**config.mk**
```make
export PLATFORM = asap7
export DESIGN_NAME = regfile_wb_arbiter_flat
export DESIGN_NICKNAME = d
export VERILOG_FILES = /design/src/rtl/regfile_wb_arbiter_if.sv /design/src/rtl/regfile_wb_arbiter.sv /design/src/flat_wrapper.sv
export SDC_FILE = /design/constraint.sdc
export NUM_CORES = 1
export LEC_CHECK = 0
export BUFFER_PORTS_ARGS = -buffer_cell BUFx2_ASAP7_75t_R
export CELL_PAD_IN_SITES_DETAIL_PLACEMENT = 0
export CELL_PAD_IN_SITES_GLOBAL_PLACEMENT = 1
export CORE_ASPECT_RATIO = 1.5
export CORE_UTILIZATION = 29
export CORNER = WC
export DETAILED_ROUTE_END_ITERATION = 12
export GPL_ROUTABILITY_DRIVEN = 0
export PLACE_DENSITY_LB_ADDON = 0.25
export SYNTH_ARGS = -nofsm -noshare
export SYNTH_HDL_FRONTEND = slang
export SYNTH_SLANG_ARGS = --single-unit
```
**constraint.sdc**
```tcl
# times in ps, capacitances in fF
create_clock -name clk -period 370 [get_ports clk]
set_input_delay 55.5 -clock clk [delete_from_list [all_inputs] [get_ports clk]]
set_output_delay 55.5 -clock clk [all_outputs]
set_load 3 [all_outputs]
```
**src/rtl/regfile_wb_arbiter_if.sv**
```systemverilog
// regfile_wb_arbiter_if
//   Bundles the signals that connect the register-file write-port arbiter to
//   its surroundings. This includes the two writeback requesters, the register
//   file write port, the decode hazard check and the stall statistics.
//
//   master : requesters / decode / debug side. It drives valid, addr, data,
//            chk_addr_* and clr_stats.
//   slave  : arbiter side. It drives ready, rf_*, hazard_* and stall_cnt.
interface regfile_wb_arbiter_if #(
  parameter int DATA_W = 32,
  parameter int ADDR_W = 5,
  parameter int CNT_W  = 16
);
  // requester A (ALU writeback)
  logic              a_valid;
  logic [ADDR_W-1:0] a_addr;
  logic [DATA_W-1:0] a_data;
  logic              a_ready;
  // requester B (load/memory writeback)
  logic              b_valid;
  logic [ADDR_W-1:0] b_addr;
  logic [DATA_W-1:0] b_data;
  logic              b_ready;
  // register file write port
  logic              rf_we;
  logic [ADDR_W-1:0] rf_waddr;
  logic [DATA_W-1:0] rf_wdata;
  // decode hazard check
  logic [ADDR_W-1:0] chk_addr_a;
  logic [ADDR_W-1:0] chk_addr_b;
  logic              hazard_a;
  logic              hazard_b;
  // statistics
  logic [CNT_W-1:0]  stall_cnt;
  logic              clr_stats;

  modport master (
    output a_valid, a_addr, a_data, b_valid, b_addr, b_data,
           chk_addr_a, chk_addr_b, clr_stats,
    input  a_ready, b_ready, rf_we, rf_waddr, rf_wdata,
           hazard_a, hazard_b, stall_cnt
  );

  modport slave (
    input  a_valid, a_addr, a_data, b_valid, b_addr, b_data,
           chk_addr_a, chk_addr_b, clr_stats,
    output a_ready, b_ready, rf_we, rf_waddr, rf_wdata,
           hazard_a, hazard_b, stall_cnt
  );
endinterface

```
**src/rtl/regfile_wb_arbiter.sv**
```systemverilog
// regfile_wb_arbiter
//   Shares the single write port of the 32 x 32-bit register file between
//   ALU writeback (A) and load writeback (B).
//   - Arbitration is round-robin. It uses a 1-bit priority pointer and a
//     combinational ready.
//   - The grant is registered once before it reaches the register file.
//   - Writes to register 0 are accepted, then dropped.
//   - It reports read-after-write hazards for two decode operands.
//   - It counts stalled cycles in a saturating counter.
//
// Ports
//   clk     : clock; all state updates on the rising edge
//   reset_  : asynchronous active-low reset
//   bus     : regfile_wb_arbiter_if.slave
//             (requesters, rf write port, hazard check, stats)
module regfile_wb_arbiter #(
  parameter int DATA_W = 32,
  parameter int ADDR_W = 5,
  parameter int CNT_W  = 16
) (
  input logic               clk,
  input logic               reset_,
  regfile_wb_arbiter_if.slave bus
);

  typedef enum logic {
    PRIO_A = 1'b0,
    PRIO_B = 1'b1
  } prio_t;

  prio_t             prio_reg, prio_next;
  logic              rf_we_reg, rf_we_next;
  logic [ADDR_W-1:0] rf_waddr_reg, rf_waddr_next;
  logic [DATA_W-1:0] rf_wdata_reg, rf_wdata_next;
  logic [CNT_W-1:0]  stall_cnt_reg, stall_cnt_next;

  logic              grant_a, grant_b;
  logic [ADDR_W-1:0] grant_addr;
  logic [DATA_W-1:0] grant_data;
  logic              stalled;

  // State registers
  always_ff @(posedge clk or negedge reset_) begin
    if (!reset_) begin
      prio_reg      <= PRIO_A;
      rf_we_reg     <= 1'b0;
      rf_waddr_reg  <= '0;
      rf_wdata_reg  <= '0;
      stall_cnt_reg <= '0;
    end else begin
      prio_reg      <= prio_next;
      rf_we_reg     <= rf_we_next;
      rf_waddr_reg  <= rf_waddr_next;
      rf_wdata_reg  <= rf_wdata_next;
      stall_cnt_reg <= stall_cnt_next;
    end
  end

  // Arbitration, output-stage load and stall counter next state
  always_comb begin
    grant_a        = 1'b0;
    grant_b        = 1'b0;
    prio_next      = prio_reg;
    rf_we_next     = 1'b0;
    rf_waddr_next  = rf_waddr_reg;
    rf_wdata_next  = rf_wdata_reg;
    stall_cnt_next = stall_cnt_reg;

    // No grants while reset is held. Requesters keep valid and
    // re-arbitrate after release.
    if (reset_) begin
      if (bus.a_valid && (!bus.b_valid || prio_reg == PRIO_A)) begin
        grant_a = 1'b1;
      end else if (bus.b_valid) begin
        grant_b = 1'b1;
      end
    end

    grant_addr = grant_b ? bus.b_addr : bus.a_addr;
    grant_data = grant_b ? bus.b_data : bus.a_data;

    if (grant_a) prio_next = PRIO_B;
    if (grant_b) prio_next = PRIO_A;

    if (grant_a || grant_b) begin
      // Register 0 is hardwired. Its write is handshaken, then dropped here.
      rf_we_next    = (grant_addr != '0);
      rf_waddr_next = grant_addr;
      rf_wdata_next = grant_data;
    end

    stalled = (bus.a_valid && !grant_a) || (bus.b_valid && !grant_b);
    if (bus.clr_stats) begin
      stall_cnt_next = '0;
    end else if (stalled && (stall_cnt_reg != {CNT_W{1'b1}})) begin
      stall_cnt_next = stall_cnt_reg + 1'b1;
    end
  end

  // Hazard check. The same comparator set is replicated for both decode
  // operands. It covers requests still pending and the write sitting in the
  // output stage.
  logic [ADDR_W-1:0] chk_addr [2];
  logic              hazard   [2];

  assign chk_addr[0] = bus.chk_addr_a;
  assign chk_addr[1] = bus.chk_addr_b;

  for (genvar gi = 0; gi < 2; gi++) begin : g_hazard
    assign hazard[gi] = (chk_addr[gi] != '0) &&
                        ((bus.a_valid && (bus.a_addr == chk_addr[gi])) ||
                         (bus.b_valid && (bus.b_addr == chk_addr[gi])) ||
                         (rf_we_reg   && (rf_waddr_reg == chk_addr[gi])));
  end

  assign bus.a_ready   = grant_a;
  assign bus.b_ready   = grant_b;
  assign bus.rf_we     = rf_we_reg;
  assign bus.rf_waddr  = rf_waddr_reg;
  assign bus.rf_wdata  = rf_wdata_reg;
  assign bus.hazard_a  = hazard[0];
  assign bus.hazard_b  = hazard[1];
  assign bus.stall_cnt = stall_cnt_reg;

endmodule

```
**src/flat_wrapper.sv**
```systemverilog
// flat-port wrapper written by rule: the top's interface ports become plain ports
module regfile_wb_arbiter_flat 
#(
  parameter int DATA_W = 32,
  parameter int ADDR_W = 5,
  parameter int CNT_W  = 16
)
  (clk, reset_, bus_a_valid, bus_a_addr, bus_a_data, bus_b_valid, bus_b_addr, bus_b_data, bus_chk_addr_a, bus_chk_addr_b, bus_clr_stats, bus_a_ready, bus_b_ready, bus_rf_we, bus_rf_waddr, bus_rf_wdata, bus_hazard_a, bus_hazard_b, bus_stall_cnt);
  regfile_wb_arbiter_if #(.DATA_W(DATA_W), .ADDR_W(ADDR_W), .CNT_W(CNT_W)) bus_i ();
  input logic clk;
  input logic reset_;
  input wire logic [$bits(bus_i.a_valid)-1:0] bus_a_valid;
  input wire logic [$bits(bus_i.a_addr)-1:0] bus_a_addr;
  input wire logic [$bits(bus_i.a_data)-1:0] bus_a_data;
  input wire logic [$bits(bus_i.b_valid)-1:0] bus_b_valid;
  input wire logic [$bits(bus_i.b_addr)-1:0] bus_b_addr;
  input wire logic [$bits(bus_i.b_data)-1:0] bus_b_data;
  input wire logic [$bits(bus_i.chk_addr_a)-1:0] bus_chk_addr_a;
  input wire logic [$bits(bus_i.chk_addr_b)-1:0] bus_chk_addr_b;
  input wire logic [$bits(bus_i.clr_stats)-1:0] bus_clr_stats;
  output wire logic [$bits(bus_i.a_ready)-1:0] bus_a_ready;
  output wire logic [$bits(bus_i.b_ready)-1:0] bus_b_ready;
  output wire logic [$bits(bus_i.rf_we)-1:0] bus_rf_we;
  output wire logic [$bits(bus_i.rf_waddr)-1:0] bus_rf_waddr;
  output wire logic [$bits(bus_i.rf_wdata)-1:0] bus_rf_wdata;
  output wire logic [$bits(bus_i.hazard_a)-1:0] bus_hazard_a;
  output wire logic [$bits(bus_i.hazard_b)-1:0] bus_hazard_b;
  output wire logic [$bits(bus_i.stall_cnt)-1:0] bus_stall_cnt;
  assign bus_i.a_valid = bus_a_valid;
  assign bus_i.a_addr = bus_a_addr;
  assign bus_i.a_data = bus_a_data;
  assign bus_i.b_valid = bus_b_valid;
  assign bus_i.b_addr = bus_b_addr;
  assign bus_i.b_data = bus_b_data;
  assign bus_i.chk_addr_a = bus_chk_addr_a;
  assign bus_i.chk_addr_b = bus_chk_addr_b;
  assign bus_i.clr_stats = bus_clr_stats;
  assign bus_a_ready = bus_i.a_ready;
  assign bus_b_ready = bus_i.b_ready;
  assign bus_rf_we = bus_i.rf_we;
  assign bus_rf_waddr = bus_i.rf_waddr;
  assign bus_rf_wdata = bus_i.rf_wdata;
  assign bus_hazard_a = bus_i.hazard_a;
  assign bus_hazard_b = bus_i.hazard_b;
  assign bus_stall_cnt = bus_i.stall_cnt;
  regfile_wb_arbiter #(.DATA_W(DATA_W), .ADDR_W(ADDR_W), .CNT_W(CNT_W)) u_core (.clk(clk), .reset_(reset_), .bus(bus_i));
endmodule
```
# == Word-level counts from Yosys, hierarchy flattened ==
# Cells that the tools add are included.
# word_totals
word_cells,53
reg_bits,55
# classes
n_addsub,1
n_eq_ne,7
muxes,12
bitwise_logic,1
n_reduce_logical,27
# op_table
operator,n
16-bit two-way mux,2
32-bit two-way mux,1
5-bit == test,6
"16-bit by 1-bit adder with 16-bit output, second input constant",1
"16-bit inequality test, second input constant",1
5-bit nonzero test,3
1-bit logical AND,12
1-bit two-way mux,8
1-bit logical OR,7
5-bit two-way mux,1
2-bit nonzero test,2
1-bit logical NOT,3
1-bit inverter,1

# == Logic depth before layout (Yosys ltp) ==
# Gate-level depths: netlist of run 1.
# logic_depth
word_depth,11
ltp_mapped,8
depth_no_buf,6

# == Worst setup path before layout of run 1 ==
# OpenSTA, ideal clock, no wires.
# synth_timing
path_kind,reg-to-reg
start,"register u_core.stall_cnt_reg[8], in the netlist u_core.bus.stall_cnt[8]"
end,"register u_core.stall_cnt_reg[14], in the netlist u_core.bus.stall_cnt[14]"
setup_ps,33.3
synth_period_minus_slack_ps,417.7
path_buffers,1
stages_incl_launch_ff,7
arrival_ps,384.4
slack_ps,-47.7
cell_sequence,DFFASRHQNx1 -> OR4x1 -> BUFx6f -> OR3x1 -> OR5x1 -> XNOR2x1 -> AND2x4
# synth_between
elab_chain_len,3
word_cells_on_any_way,6
classes_between,add/sub (1); eq/ne (1); mux (2); reduce/logical (2)
# synth_lines
item,line,text
start: declaration,regfile_wb_arbiter.sv:35,"logic [CNT_W-1:0] stall_cnt_reg, stall_cnt_next;"
start signal: assignment,regfile_wb_arbiter.sv:55,stall_cnt_reg <= stall_cnt_next;
16-bit by 1-bit adder with 16-bit output / 16-bit inequality test (equally long branches),"regfile_wb_arbiter.sv:96, regfile_wb_arbiter.sv:95",
16-bit two-way mux / 1-bit logical AND (equally long branches),regfile_wb_arbiter.sv:95,end else if (stalled && (stall_cnt_reg != {CNT_W{1'b1}})) begin
16-bit two-way mux / 2-bit nonzero test (equally long branches),-,
# Several ways; a longest one is shown, not always the timed one. The select of a mux whose other input is x is not followed.
# A chain may end at the register's enable or synchronous reset.

# == Final worst setup path of run 1 ==
# layout_timing
start,"register u_core.rf_waddr_reg[3], in the netlist u_core.bus.rf_waddr[3]"
end,output port bus_hazard_b
# layout_between
elab_chain_len,4
# layout_lines
item,line,text
start: declaration,regfile_wb_arbiter.sv:33,"logic [ADDR_W-1:0] rf_waddr_reg, rf_waddr_next;"
start signal: assignment,regfile_wb_arbiter.sv:53,rf_waddr_reg <= rf_waddr_next;
5-bit == test,regfile_wb_arbiter.sv:113,(rf_we_reg && (rf_waddr_reg == chk_addr[gi])));
1-bit logical AND,regfile_wb_arbiter.sv:113,
1-bit logical OR,regfile_wb_arbiter.sv:112,(bus.b_valid && (bus.b_addr == chk_addr[gi])) ||
1-bit logical AND,regfile_wb_arbiter.sv:110,assign hazard[gi] = (chk_addr[gi] != '0) &&
end: declaration,flat_wrapper.sv:27,output wire logic [$bits(bus_i.hazard_b)-1:0] bus_hazard_b;
# Every way passes these cells.

==> impl_summary.txt, run 1 <==
----------------------------------------------------
[Yosys]
  Sequential share of the synthesized area ... 0.3960
  Cell Area, Synth ... around 53 µm²
  Cell with the most instances after synthesis ... AND2x2_ASAP7_75t_R
  Most numerous cell types in the synthesized netlist ... AND2x2_ASAP7_75t_R (78), INVx1_ASAP7_75t_R (63), DFFASRHQNx1_ASAP7_75t_R (55), OA21x2_ASAP7_75t_R (46), OR3x1_ASAP7_75t_R (42)
  Dominant register cell in the synthesized netlist ... DFFASRHQNx1_ASAP7_75t_R
  Number of register bits inferred by synthesis ... 55
  Post-synthesis instance total ... 405
  Cell accounting for the most synthesized area ... DFFASRHQNx1_ASAP7_75t_R
  Count of warnings emitted by yosys ... 1
  Share of the synthesized area in the top cell type ... 0.3960
  Top cells by area, synth ... DFFASRHQNx1_ASAP7_75t_R (40%), AND2x2_ASAP7_75t_R (13%), OA21x2_ASAP7_75t_R (8.9%)
  Number of unique standard cell types used by synthesis ... 33
  Share of async-settable or async-resettable flops after synthesis ... 1.000
  Post-synthesis area per instance ... around 0.13 µm²

[Clock tree]
  Source-to-sink clock delay at the later pin of the worst-skew pair ... ~86 ps
  Clock tree sinks ... between 50 and 60
  Clock Pin Slew Worst Setup and Hold Paths ... 44 ps
  Number of buffers between clock root and the deepest sink ... 2
  Number of buffers created by CTS ... 5
  Clock root buffer ... BUFx4_ASAP7_75t_R
  Maximum level of the CTS H-tree ... 2
  Clock tree from TritonCTS ... done

[Timing]
  Post-route worst setup slack ... -109.7 ps
  Slew of the pin with the lowest slew margin ... 155.4 ps
  Period Utilization, post-route ... 1.296
  Max_slew headroom ... 0.5143
  Final setup vio count ... 14
  Setup repair after global routing missed its margin ... yes
  Final critical-path required period ... 479.7 ps
  Fmax achieved ... 2085 MHz
  Fin Clk Skew ... between 5 and 6 ps
  Count of final hold-check violations ... 0
  Slew Viols, Final ... 0
  Post-route setup TNS ... -420.3 ps

[Place]
  # port buffers ... 146
  Pre-CTS worst setup slack ... -37.29 ps
  Sum of net half-perimeters after detailed placement ... ~1200 µm

[Drt]
  Length of the first detailed-routing pass in iterations ... 3
  Routed Antenna Nets ... 0
  Number of DRC markers in iteration 0 ... between 50 and 60
  Number of vias after detailed routing ... between 4000 and 5000
  Post-Route WL ... 1428 µm
  Wire per inst ... roughly 1.8 µm
  Number of vias per cell after detailed routing ... about 5.7
  # DRC ... 0

[Die]
  Placeable core area ... between 150 and 200 µm²
  Chip width ... approximately 13 µm
  Initial core utilization ... 0.2965
  Overall die area ... ~240 µm²
  Die Span Y ... approximately 19 µm
  Top-level port count ... between 100 and 150
  Floorplan row count ... 60

[Worst hold path]
  Hold Path Class ... in2reg

[Outcome]
  Failing checks ... setup timing
  Status ... complete, but fails checks

[Setup path]
  Kind of start point of the critical path ... flop
  Critical path fanouts, max ... 2
  Highest cell delay on the worst timing path ... between 100 and 150 ps
  Endpoint kind of the worst setup timing path ... primary output
  Dominant delay contributor by cell family on the critical path ... flip-flops
  List of cells traversed by the critical path ... BUFx3 > XOR2x2 > AND4x1 > AO32x1 > OA21x2 > BUFx6f
  Signal arrival time at the worst endpoint ... 424 ps
  Slowest stage cell on the critical path ... DFFASRHQNx1_ASAP7_75t_R
  Buffer and inverter count on the worst path ... 2
  Data required time at the worst endpoint ... between 300 and 400 ps
  Worst Path Class, Setup ... reg2out

[Global routing]
  Global-route congestion overflow total ... 0
  Maximum number of pins on one net before global-route repair ... between 40 and 50
  Via count of the first global-routing pass ... approximately 4600
  Wire length of the first global-routing pass ... 2220 µm
  Overall track demand over capacity in global routing ... 0.07312

[Pwr]
  Maximum ir drop on the vdd rail ... 1.593 mV
  Leakage ... 859.1 nW
  Pwr per Cell Area ... ~4800 mW/mm²
  Total Power ... between 0.3 and 0.4 mW

[Final layout]
  Nets ... ~740
  Diodes inserted ... 0
  Number of flip-flops in the largest register ... 32
  Layout cell share with drive strength beyond 1 ... 0.6098
  Area grow syn2layout ... 42.23%

[Job]
  Max-Cap Viols ... 0

----------------------------------------------------
## report_power, final
group | total [mW] | internal [mW] | switching, mW | leakage (nW)
Sequential | 0.133 | 0.128 | 0.00552 | 132
Clock | 0.0773 | 0.0345 | 0.0428 | 16.3
Combinational | 0.152 | 0.0806 | 0.0707 | 711
Total | 0.363 | 0.243 | 0.119 | 859
## final cells by class
type	count	area [µm²]
clock buffers	7	0.8602
clock inverters	1	0.08748
fillers	978	102.7
inverters	63	2.829
multi-input cells	263	27.35
flip-flops and latches	55	20.85
well taps	120	3.499
tie cells	55	2.406
repair buffers	212	17.00
## stage by stage
stage,area [µm²],std cells,utilization,hold WS [ps]
after CTS,73.96,771,0.4165,12.93
after detailed placement,71.38,750,0.4020,89.60
after global routing,74.88,776,0.4217,11.45
final,74.88,776,0.4217,15.24
after floorplan,55.10,459,-,27.25
after global placement,71.38,750,0.4020,90.40
## final timing paths
kind | slack [ps] | end | from | cells after the start
min reg2reg | 104 | u_core.bus.rf_wdata[25]$_DFFE_PN0P_ | u_core.bus.rf_wdata[25]$_DFFE_PN0P_ | 2
max in group asynchronous | 267 | u_core.bus.rf_wdata[8]$_DFFE_PN0P_ | reset_ | 3
min | 15 | u_core.bus.stall_cnt[15]$_DFFE_PN0P_ | bus_clr_stats | 3
min in group asynchronous | 18 | u_core.bus.rf_waddr[4]$_DFFE_PN0P_ | reset_ | 3
max | -110 | bus_hazard_b | u_core.bus.rf_waddr[3]$_DFFE_PN0P_ | 6
max reg2reg | -32 | u_core.bus.stall_cnt[8]$_DFFE_PN0P_ | u_core.bus.stall_cnt[10]$_DFFE_PN0P_ | 6
## worst min-delay path: stages
cell and delay [ps]:
BUFx2_ASAP7_75t_R 19, BUFx2_ASAP7_75t_R 36, OAI22x1_ASAP7_75t_R 17
## layout by cell type, fill, tap and decap left out, types with 8 or more instances in the layout
master,netlist,final
INVx1_ASAP7_75t_R,63,59
DFFASRHQNx1_ASAP7_75t_R,55,55
AND2x2_ASAP7_75t_R,78,78
BUFx6f_ASAP7_75t_R,1,14
XOR2x2_ASAP7_75t_R,9,9
BUFx2_ASAP7_75t_R,16,176
TIEHIx1_ASAP7_75t_R,1,55
BUFx3_ASAP7_75t_R,6,20
XNOR2x2_ASAP7_75t_R,20,20
AO21x1_ASAP7_75t_R,11,8
OR3x1_ASAP7_75t_R,42,41
OA21x2_ASAP7_75t_R,46,46
## logic make-up (layout without fill, tap and decap cells)
family / after synthesis / after routing / share of synthesized area
fa+ha+maj: 2 / 2 / 0.004985
buf+inv: 86 / 283 / 0.08723
xor+xnor: 30 / 30 / 0.09166
other cells: 1 / 55 / 0.0008308
simple gates: 159 / 159 / 0.2753
flops: 55 / 55 / 0.3960
compound gates: 72 / 72 / 0.1440
## metal layers
| layer | global-route usage | vias up | wire length [µm] |
|---|---|---|---|
| M1 | - | 1751 | - |
| M2 | 0.1415 | 2337 | 474 |
| M3 | 0.1603 | 262 | 743 |
| M4 | 0.02545 | 84 | 124 |
| M5 | 0.02747 | 0 | 85 |
| M6 | 0 | 0 | 0 |
| M7 | 0 | - | 0 |
## timing repair
item | CTS | global route
hold endpoints to repair | 5 | 0
hold buffers | 2 | 0
setup buffers | 11 | 5
pin swaps | 23 | 9
resized for setup | 25 | 10
endpoints found under the setup margin | 14 | 35
Power figures use the tool's default switching activity.
==> run 2: changes to the inputs <==
Settings changed: SKIP_LAST_GASP set to 1.
==> run 2 against run 1 <==
Against the previous run:
- the run still ends with setup timing unresolved
- total power is 0.21% lower
- sequential share of layout area grew 0.054 points
- core utilization is 0.082 points lower
- cell area is 0.19% lower
- maximum frequency about the same
- first-iteration DRC count grew 5.6%
- register-to-register slack barely moved
- hold slack improved by 0.38 ps
- clock power barely moved
- routed wire length increased by 0.28%
- largest power group unchanged
- highest routed layer unchanged
==> impl_summary.txt, run 2 (synthesized netlist as in run 1, its figures left out) <==
----------------------------------------------------
[Global routing]
  Busiest layer in global routing ... M3 (unchanged)
  GR M3 Demand/Resource ... 0.1603 (unchanged)
  M2 track demand over resource ... 0.1404 (was 0.1415)
  Global-route congestion overflow total ... 0 (unchanged)
  Via count of the first global-routing pass ... 4582 (was 4562)
  Grt M4 use ... 0.02545 (unchanged)
  Overall track demand over capacity in global routing ... 0.07292 (was 0.07312)
  Maximum number of pins on one net before global-route repair ... 48 (unchanged)
  Wire length of the first global-routing pass ... 2217 µm (was 2220 µm)

[Timing]
  Fin Clk Skew ... 5.706 ps (was 5.682 ps)
  Max_slew headroom ... 0.5142 (was 0.5143)
  Final critical-path required period ... 479.5 ps (was 479.7 ps)
  Final setup vio count ... 15 (was 14)
  Setup repair after global routing missed its margin ... yes (unchanged)
  Post-route worst setup slack ... -109.5 ps (was -109.7 ps)
  Worst hold slack after final layout ... 15.62 ps (was 15.24 ps)
  Slew of the pin with the lowest slew margin ... 155.5 ps (was 155.4 ps)
  Slew Viols, Final ... 0 (unchanged)
  Fmax achieved ... 2085 MHz (about the same)
  Count of final hold-check violations ... 0 (unchanged)
  Period Utilization, post-route ... 1.296 (about the same)

[Clock tree]
  Number of buffers created by CTS ... 5 (unchanged)
  Clock root buffer ... BUFx4_ASAP7_75t_R (unchanged)
  Number of buffers between clock root and the deepest sink ... 2 (unchanged)
  Clock tree from TritonCTS ... done (unchanged)
  Clock tree sinks ... 55 (unchanged)
  Clock Pin Slew Worst Setup and Hold Paths ... 45 ps (was 44 ps)
  Source-to-sink clock delay at the later pin of the worst-skew pair ... 86 ps (about the same)
  Maximum level of the CTS H-tree ... 2 (unchanged)

[Setup path]
  Reg2Reg Setup Slack ... -31 ps (was -32 ps)
  Critical path fanouts, max ... 2 (unchanged)
  R2r endpoint ... u_core.bus.stall_cnt[8]$_DFFE_PN0P_ (unchanged)
  Kind of start point of the critical path ... flop (unchanged)
  Data required time at the worst endpoint ... 315 ps (about the same)
  Startpoint of the worst register-to-register path ... u_core.bus.stall_cnt[10]$_DFFE_PN0P_ (unchanged)
  Endpoint kind of the worst setup timing path ... primary output (unchanged)
  Signal arrival time at the worst endpoint ... 424 ps (about the same)
  List of cells traversed by the critical path ... BUFx3 > XOR2x2 > AND4x1 > AO32x1 > OA21x2 > BUFx6f (unchanged)
  Highest cell delay on the worst timing path ... 107 ps (about the same)
  Length in cells of the worst reg-to-reg path ... 6 (unchanged)
  Worst Path Class, Setup ... reg2out (unchanged)
  Slowest stage cell on the critical path ... DFFASRHQNx1_ASAP7_75t_R (unchanged)

[Worst hold path]
  Endpoint of the worst hold path ... u_core.bus.stall_cnt[15]$_DFFE_PN0P_ (unchanged)
  Source of the worst hold timing path ... bus_clr_stats (unchanged)
  Hold Path Class ... in2reg (unchanged)
  Number of stages on the worst hold path ... 3 (unchanged)

[Pwr]
  Leakage ... 855.2 nW (was 859.1 nW)
  Total Power ... 0.3619 mW (was 0.3626 mW)
  Maximum ir drop on the vdd rail ... 1.593 mV (about the same)
  Pwr per Cell Area ... 4842 mW/mm² (was 4843 mW/mm²)

[Drt]
  WL M4 ... 116 µm (was 124 µm)
  Number of vias after detailed routing ... 4495 (was 4434)
  Length of the first detailed-routing pass in iterations ... 3 (unchanged)
  Post-Route WL ... 1432 µm (was 1428 µm)
  Number of vias per cell after detailed routing ... 5.793 (was 5.714)
  M3 WL post-DR ... 746 µm (was 743 µm)
  Number of DRC markers in iteration 0 ... 57 (was 54)
  Routed length on M2 ... 483 µm (was 474 µm)
  Routed Antenna Nets ... 0 (unchanged)
  Wire per inst ... 1.845 µm (was 1.840 µm)
  # DRC ... 0 (unchanged)

[Final layout]
  Layout cell share with drive strength beyond 1 ... 0.6082 (was 0.6098)
  Nets ... 744 (unchanged)
  Fill cell count ... 983 (was 978)
  Final design instance area without fill ... 74.74 µm² (was 74.88 µm²)
  Register cell area after layout ... 20.85 µm² (unchanged)
  Area grow syn2layout ... 41.96% (was 42.23%)
  Diodes inserted ... 0 (unchanged)
  Number of flip-flops in the largest register ... 32 (unchanged)
  Most common library cell in the layout ignoring fill and taps ... BUFx2_ASAP7_75t_R (unchanged)
  Finished Core Util ... 0.4209 (was 0.4217)
  Highest-count cells in the layout ignoring fill and taps ... BUFx2_ASAP7_75t_R (177), AND2x2_ASAP7_75t_R (78), INVx1_ASAP7_75t_R (60), DFFASRHQNx1_ASAP7_75t_R (55), TIEHIx1_ASAP7_75t_R (55) (was BUFx2_ASAP7_75t_R (176), AND2x2_ASAP7_75t_R (78), INVx1_ASAP7_75t_R (59), DFFASRHQNx1_ASAP7_75t_R (55), TIEHIx1_ASAP7_75t_R (55))
  Multi-input combinational cell area ... 27.35 µm² (unchanged)

[Die]
  Placeable core area ... 177.6 µm² (unchanged)
  Overall die area ... 240.5 µm² (unchanged)
  Die Span Y ... 18.50 µm (unchanged)
  Chip width ... 13.00 µm (unchanged)
  Top-level port count ... 147 (unchanged)
  Initial core utilization ... 0.2965 (unchanged)
  Floorplan row count ... 60 (unchanged)

[Place]
  # port buffers ... 146 (unchanged)
  Placed cell area ... 71.38 µm² (unchanged)
  Sum of net half-perimeters after detailed placement ... 1157 µm (unchanged)

[Outcome]
  Status ... complete, but fails checks (unchanged)
  Failing checks ... setup timing (unchanged)

[Job]
  Max-Cap Viols ... 0 (unchanged)

----------------------------------------------------
==> run 2: how the worst max path moves through the flow <==
stage | start | end | slack [ps]
detailed placement | u_core.bus.stall_cnt[8]$_DFFE_PN0P_ | u_core.bus.stall_cnt[8]$_DFFE_PN0P_ | -37
CTS | u_core.bus.rf_waddr[4]$_DFFE_PN0P_ | bus_hazard_b | -111
finish | u_core.bus.rf_waddr[4]$_DFFE_PN0P_ | bus_hazard_b | -110
global route | u_core.bus.rf_waddr[1]$_DFFE_PN0P_ | bus_hazard_b | -127
floorplan | u_core.bus.stall_cnt[8]$_DFFE_PN0P_ | u_core.bus.stall_cnt[14]$_DFFE_PN0P_ | -43
global placement | u_core.bus.stall_cnt[8]$_DFFE_PN0P_ | u_core.bus.stall_cnt[8]$_DFFE_PN0P_ | -35
==> run 2: report_power, final <==
group	leakage [nW]	switching (mW)	internal [mW]	total [mW]
logic	707	0.0706	0.0799	0.151
registers	132	0.00554	0.128	0.133
clock network	16.3	0.0428	0.0345	0.0773
total	855	0.119	0.242	0.362
==> run 2: what timing repair did <==
action,in CTS,in global routing
pin swaps,20,8
setup buffers,11,5
hold endpoints to repair,5,0
gates resized for setup,18,14
hold buffers,2,0
setup endpoints to repair,14,51
==> run 2: stage by stage <==
step	std cells	TNS, ps	setup WS (ps)
2_1_floorplan	459	-163.4	-42.58
3_3_place_gp	750	-231.2	-34.71
3_5_place_dp	750	-286.7	-37.29
4_1_cts	771	-480.2	-111.1
5_1_grt	776	-635.7	-126.6
6_report	776	-420.2	-109.5
==> run 2: layout make-up <==
cell class,count,area share
Timing Repair Buffer,212,0.2257
Tap cell,120,0.04682
Sequential cell,55,0.2790
Clock buffer,7,0.01151
Multi-Input combinational cell,263,0.3660
Inverter,63,0.03765
Tie cell,55,0.03219
Clock inverter,1,0.001171
==> run 2: worst max-delay path, delay by kind of cell, from the launching register on <==
family | cells | cell delay (ps)
compound gates | 2 | 74
xor+xnor | 1 | 47
simple gates | 1 | 43
buf+inv | 2 | 66
flops | 1 | 107
==> run 2: routing by layer <==
metal | up-vias | share of wire
M7 | - | 0
M6 | 0 | 0
M5 | 0 | 0.060
M4 | 86 | 0.081
M3 | 258 | 0.52
M2 | 2400 | 0.34
M1 | 1751 | -
==> run 3: changes to the inputs <==
Settings changed: CORE_MARGIN set to 1.2.
==> run 3 against run 2 <==
Against the previous run:
- the run still ends with setup timing unresolved
- sequential power about the same
- hold slack worse by 3.5 ps
- clock power down 18%
- total power down 2.8%
- critical path type unchanged
- critical endpoint is now bus_hazard_a
==> impl_summary.txt, run 3 (synthesized netlist as in run 1, its figures left out) <==
----------------------------------------------------
[Drt]
  Post-Route WL ... 1504 µm (was 1432 µm)
  Number of DRC markers in iteration 0 ... 54 (was 57)
  Routed length on M2 ... 490 µm (was 483 µm)
  Number of vias per cell after detailed routing ... 5.848 (was 5.793)
  WL M4 ... 97 µm (was 116 µm)
  # DRC ... 0 (unchanged)
  Number of vias after detailed routing ... 4585 (was 4495)
  Routed Antenna Nets ... 0 (unchanged)
  Length of the first detailed-routing pass in iterations ... 2 (was 3)
  Wire per inst ... 1.918 µm (was 1.845 µm)
  M3 WL post-DR ... 814 µm (was 746 µm)

[Timing]
  Post-route worst setup slack ... -107.9 ps (was -109.5 ps)
  Final critical-path required period ... 477.9 ps (was 479.5 ps)
  Slew Viols, Final ... 0 (unchanged)
  Slew of the pin with the lowest slew margin ... 210.5 ps (was 155.5 ps)
  Fin Clk Skew ... 7.096 ps (was 5.706 ps)
  Max_slew headroom ... 0.3421 (was 0.5142)
  Fmax achieved ... 2093 MHz (was 2085 MHz)
  Count of final hold-check violations ... 0 (unchanged)
  Setup repair after global routing missed its margin ... yes (unchanged)
  Final setup vio count ... 29 (was 15)
  Period Utilization, post-route ... 1.292 (was 1.296)
  Post-route setup TNS ... -477.2 ps (was -420.2 ps)

[Die]
  Top-level port count ... 147 (unchanged)
  Chip width ... 13.40 µm (was 13.00 µm)
  Initial core utilization ... 0.2979 (was 0.2965)
  Floorplan row count ... 60 (unchanged)
  Die Span Y ... 18.90 µm (was 18.50 µm)
  Placeable core area ... 176.7 µm² (was 177.6 µm²)
  Overall die area ... 253.3 µm² (was 240.5 µm²)

[Clock tree]
  Clock tree sinks ... 55 (unchanged)
  Clock root buffer ... BUFx4_ASAP7_75t_R (unchanged)
  Number of buffers between clock root and the deepest sink ... 2 (unchanged)
  Maximum level of the CTS H-tree ... 2 (unchanged)
  Number of buffers created by CTS ... 5 (unchanged)
  Clock Pin Slew Worst Setup and Hold Paths ... 45 ps (about the same)
  Clock tree from TritonCTS ... done (unchanged)
  Source-to-sink clock delay at the later pin of the worst-skew pair ... 86 ps (about the same)

[Setup path]
  Endpoint kind of the worst setup timing path ... primary output (unchanged)
  Highest cell delay on the worst timing path ... 106 ps (was 107 ps)
  Kind of start point of the critical path ... flop (unchanged)
  Worst Path Class, Setup ... reg2out (unchanged)
  Length in cells of the worst reg-to-reg path ... 6 (unchanged)
  Dominant delay contributor by cell family on the critical path ... compound AO/OA/AOI/OAI gates (was flip-flops)
  List of cells traversed by the critical path ... XOR2x2 > AND4x1 > OA211x2 > AO21x1 > OA21x2 > BUFx6f (was BUFx3 > XOR2x2 > AND4x1 > AO32x1 > OA21x2 > BUFx6f)
  Buffer and inverter count on the worst path ... 1 (was 2)
  Slowest stage cell on the critical path ... DFFASRHQNx1_ASAP7_75t_R (unchanged)
  Stages on worst setup path ... 6 (unchanged)
  Critical path fanouts, max ... 2 (unchanged)
  Data required time at the worst endpoint ... 315 ps (about the same)
  Signal arrival time at the worst endpoint ... 422 ps (was 424 ps)

[Outcome]
  Failing checks ... setup timing (unchanged)
  Status ... complete, but fails checks (unchanged)

[Final layout]
  Nets ... 753 (was 744)
  Final design instance area without fill ... 75.82 µm² (was 74.74 µm²)
  Area grow syn2layout ... 44.01% (was 41.96%)
  Diodes inserted ... 0 (unchanged)
  Most common library cell in the layout ignoring fill and taps ... BUFx2_ASAP7_75t_R (unchanged)
  Layout cell share with drive strength beyond 1 ... 0.6114 (was 0.6082)
  Fill cell count ... 1024 (was 983)
  Highest-count cells in the layout ignoring fill and taps ... BUFx2_ASAP7_75t_R (183), AND2x2_ASAP7_75t_R (78), INVx1_ASAP7_75t_R (61), DFFASRHQNx1_ASAP7_75t_R (55), TIEHIx1_ASAP7_75t_R (55) (was BUFx2_ASAP7_75t_R (177), AND2x2_ASAP7_75t_R (78), INVx1_ASAP7_75t_R (60), DFFASRHQNx1_ASAP7_75t_R (55), TIEHIx1_ASAP7_75t_R (55))
  Number of flip-flops in the largest register ... 32 (unchanged)

[Global routing]
  Maximum number of pins on one net before global-route repair ... 46 (was 48)
  Global-route congestion overflow total ... 0 (unchanged)
  Overall track demand over capacity in global routing ... 0.06866 (was 0.07292)
  Via count of the first global-routing pass ... 4612 (was 4582)
  Wire length of the first global-routing pass ... 2240 µm (was 2217 µm)

[Pwr]
  Pwr per Cell Area ... 4640 mW/mm² (was 4842 mW/mm²)
  Leakage ... 883.9 nW (was 855.2 nW)
  Total Power ... 0.3518 mW (was 0.3619 mW)
  Maximum ir drop on the vdd rail ... 2.613 mV (was 1.593 mV)

[Place]
  Placed cell area ... 71.40 µm² (was 71.38 µm²)
  Sum of net half-perimeters after detailed placement ... 1173 µm (was 1157 µm)
  # port buffers ... 146 (unchanged)

[Worst hold path]
  Hold Path Class ... in2reg (unchanged)
  Number of stages on the worst hold path ... 3 (unchanged)

[Job]
  Max-Cap Viols ... 0 (unchanged)

----------------------------------------------------
## run 3: repair_timing
item                                    4_1_cts  5_1_grt
hold endpoints to repair                     13        0
pin swaps                                    18       11
setup buffers                                10       12
cloned                                        0        5
gates resized for setup                      14       29
endpoints found under the setup margin       14       46
hold buffers                                  2        0
## run 3: final timing paths
| check | startpoint | to | slack [ps] |
|---|---|---|---|
| worst max-delay path | u_core.bus.rf_waddr[4]$_DFFE_PN0P_ | bus_hazard_a | -108 |
| worst min-delay path | bus_clr_stats | u_core.bus.stall_cnt[15]$_DFFE_PN0P_ | 12 |
| worst max register to register | u_core.bus.stall_cnt[8]$_DFFE_PN0P_ | u_core.bus.stall_cnt[10]$_DFFE_PN0P_ | -29 |
| worst min register to register | u_core.bus.rf_wdata[21]$_DFFE_PN0P_ | u_core.bus.rf_wdata[21]$_DFFE_PN0P_ | 105 |
| max in group asynchronous | reset_ | u_core.bus.stall_cnt[10]$_DFFE_PN0P_ | 251 |
| min in group asynchronous | reset_ | u_core.prio_reg$_DFFE_PN0P_ | 18 |
## run 3: routing by layer
| layer | global-route usage | share of wire | up-vias |
|---|---|---|---|
| M3 | 0.1555 | 0.54 | 240 |
| M1 | - | - | 1769 |
| M7 | 0 | 0 | - |
| M4 | 0.02016 | 0.064 | 97 |
| M6 | 0 | 0 | 0 |
| M5 | 0.03034 | 0.066 | 2 |
| M2 | 0.1251 | 0.33 | 2477 |
## run 3: power breakdown
group | internal (mW) | switching, mW | total (mW)
Clock | 0.0222 | 0.0412 | 0.0634
Combinational | 0.0825 | 0.0717 | 0.155
Sequential | 0.128 | 0.00560 | 0.133
## run 3: layout make-up
| type | instances | area (µm²) | share of cell area |
|---|---|---|---|
| multi-input cells | 263 | 27.35 | 0.3608 |
| flip-flops and latches | 55 | 20.85 | 0.2750 |
| repair buffers | 221 | 18.25 | 0.2408 |
| well taps | 120 | 3.499 | 0.04615 |
| inverters | 63 | 2.799 | 0.03692 |
| tie cells | 55 | 2.406 | 0.03173 |
| clock buffers | 6 | 0.5832 | 0.007692 |
| clock inverters | 1 | 0.07290 | 0.0009615 |
## run 3: tightest hold or removal path, cell delays in order
cell                 delay (ps)
BUFx2_ASAP7_75t_R            19
BUFx2_ASAP7_75t_R            36
OAI22x1_ASAP7_75t_R          16
## run 3: stage by stage
step | utilization | cells | setup slack, ps | hold WS (ps)
detailed placement | 0.4040 | 748 | -36.28 | 88.02
global route | 0.4290 | 784 | -121.9 | 7.518
finish | 0.4290 | 784 | -107.9 | 12.10
CTS | 0.4152 | 767 | -112.2 | 9.245
global placement | 0.4040 | 748 | -33.89 | 89.02
floorplan | - | 459 | -42.58 | 27.25
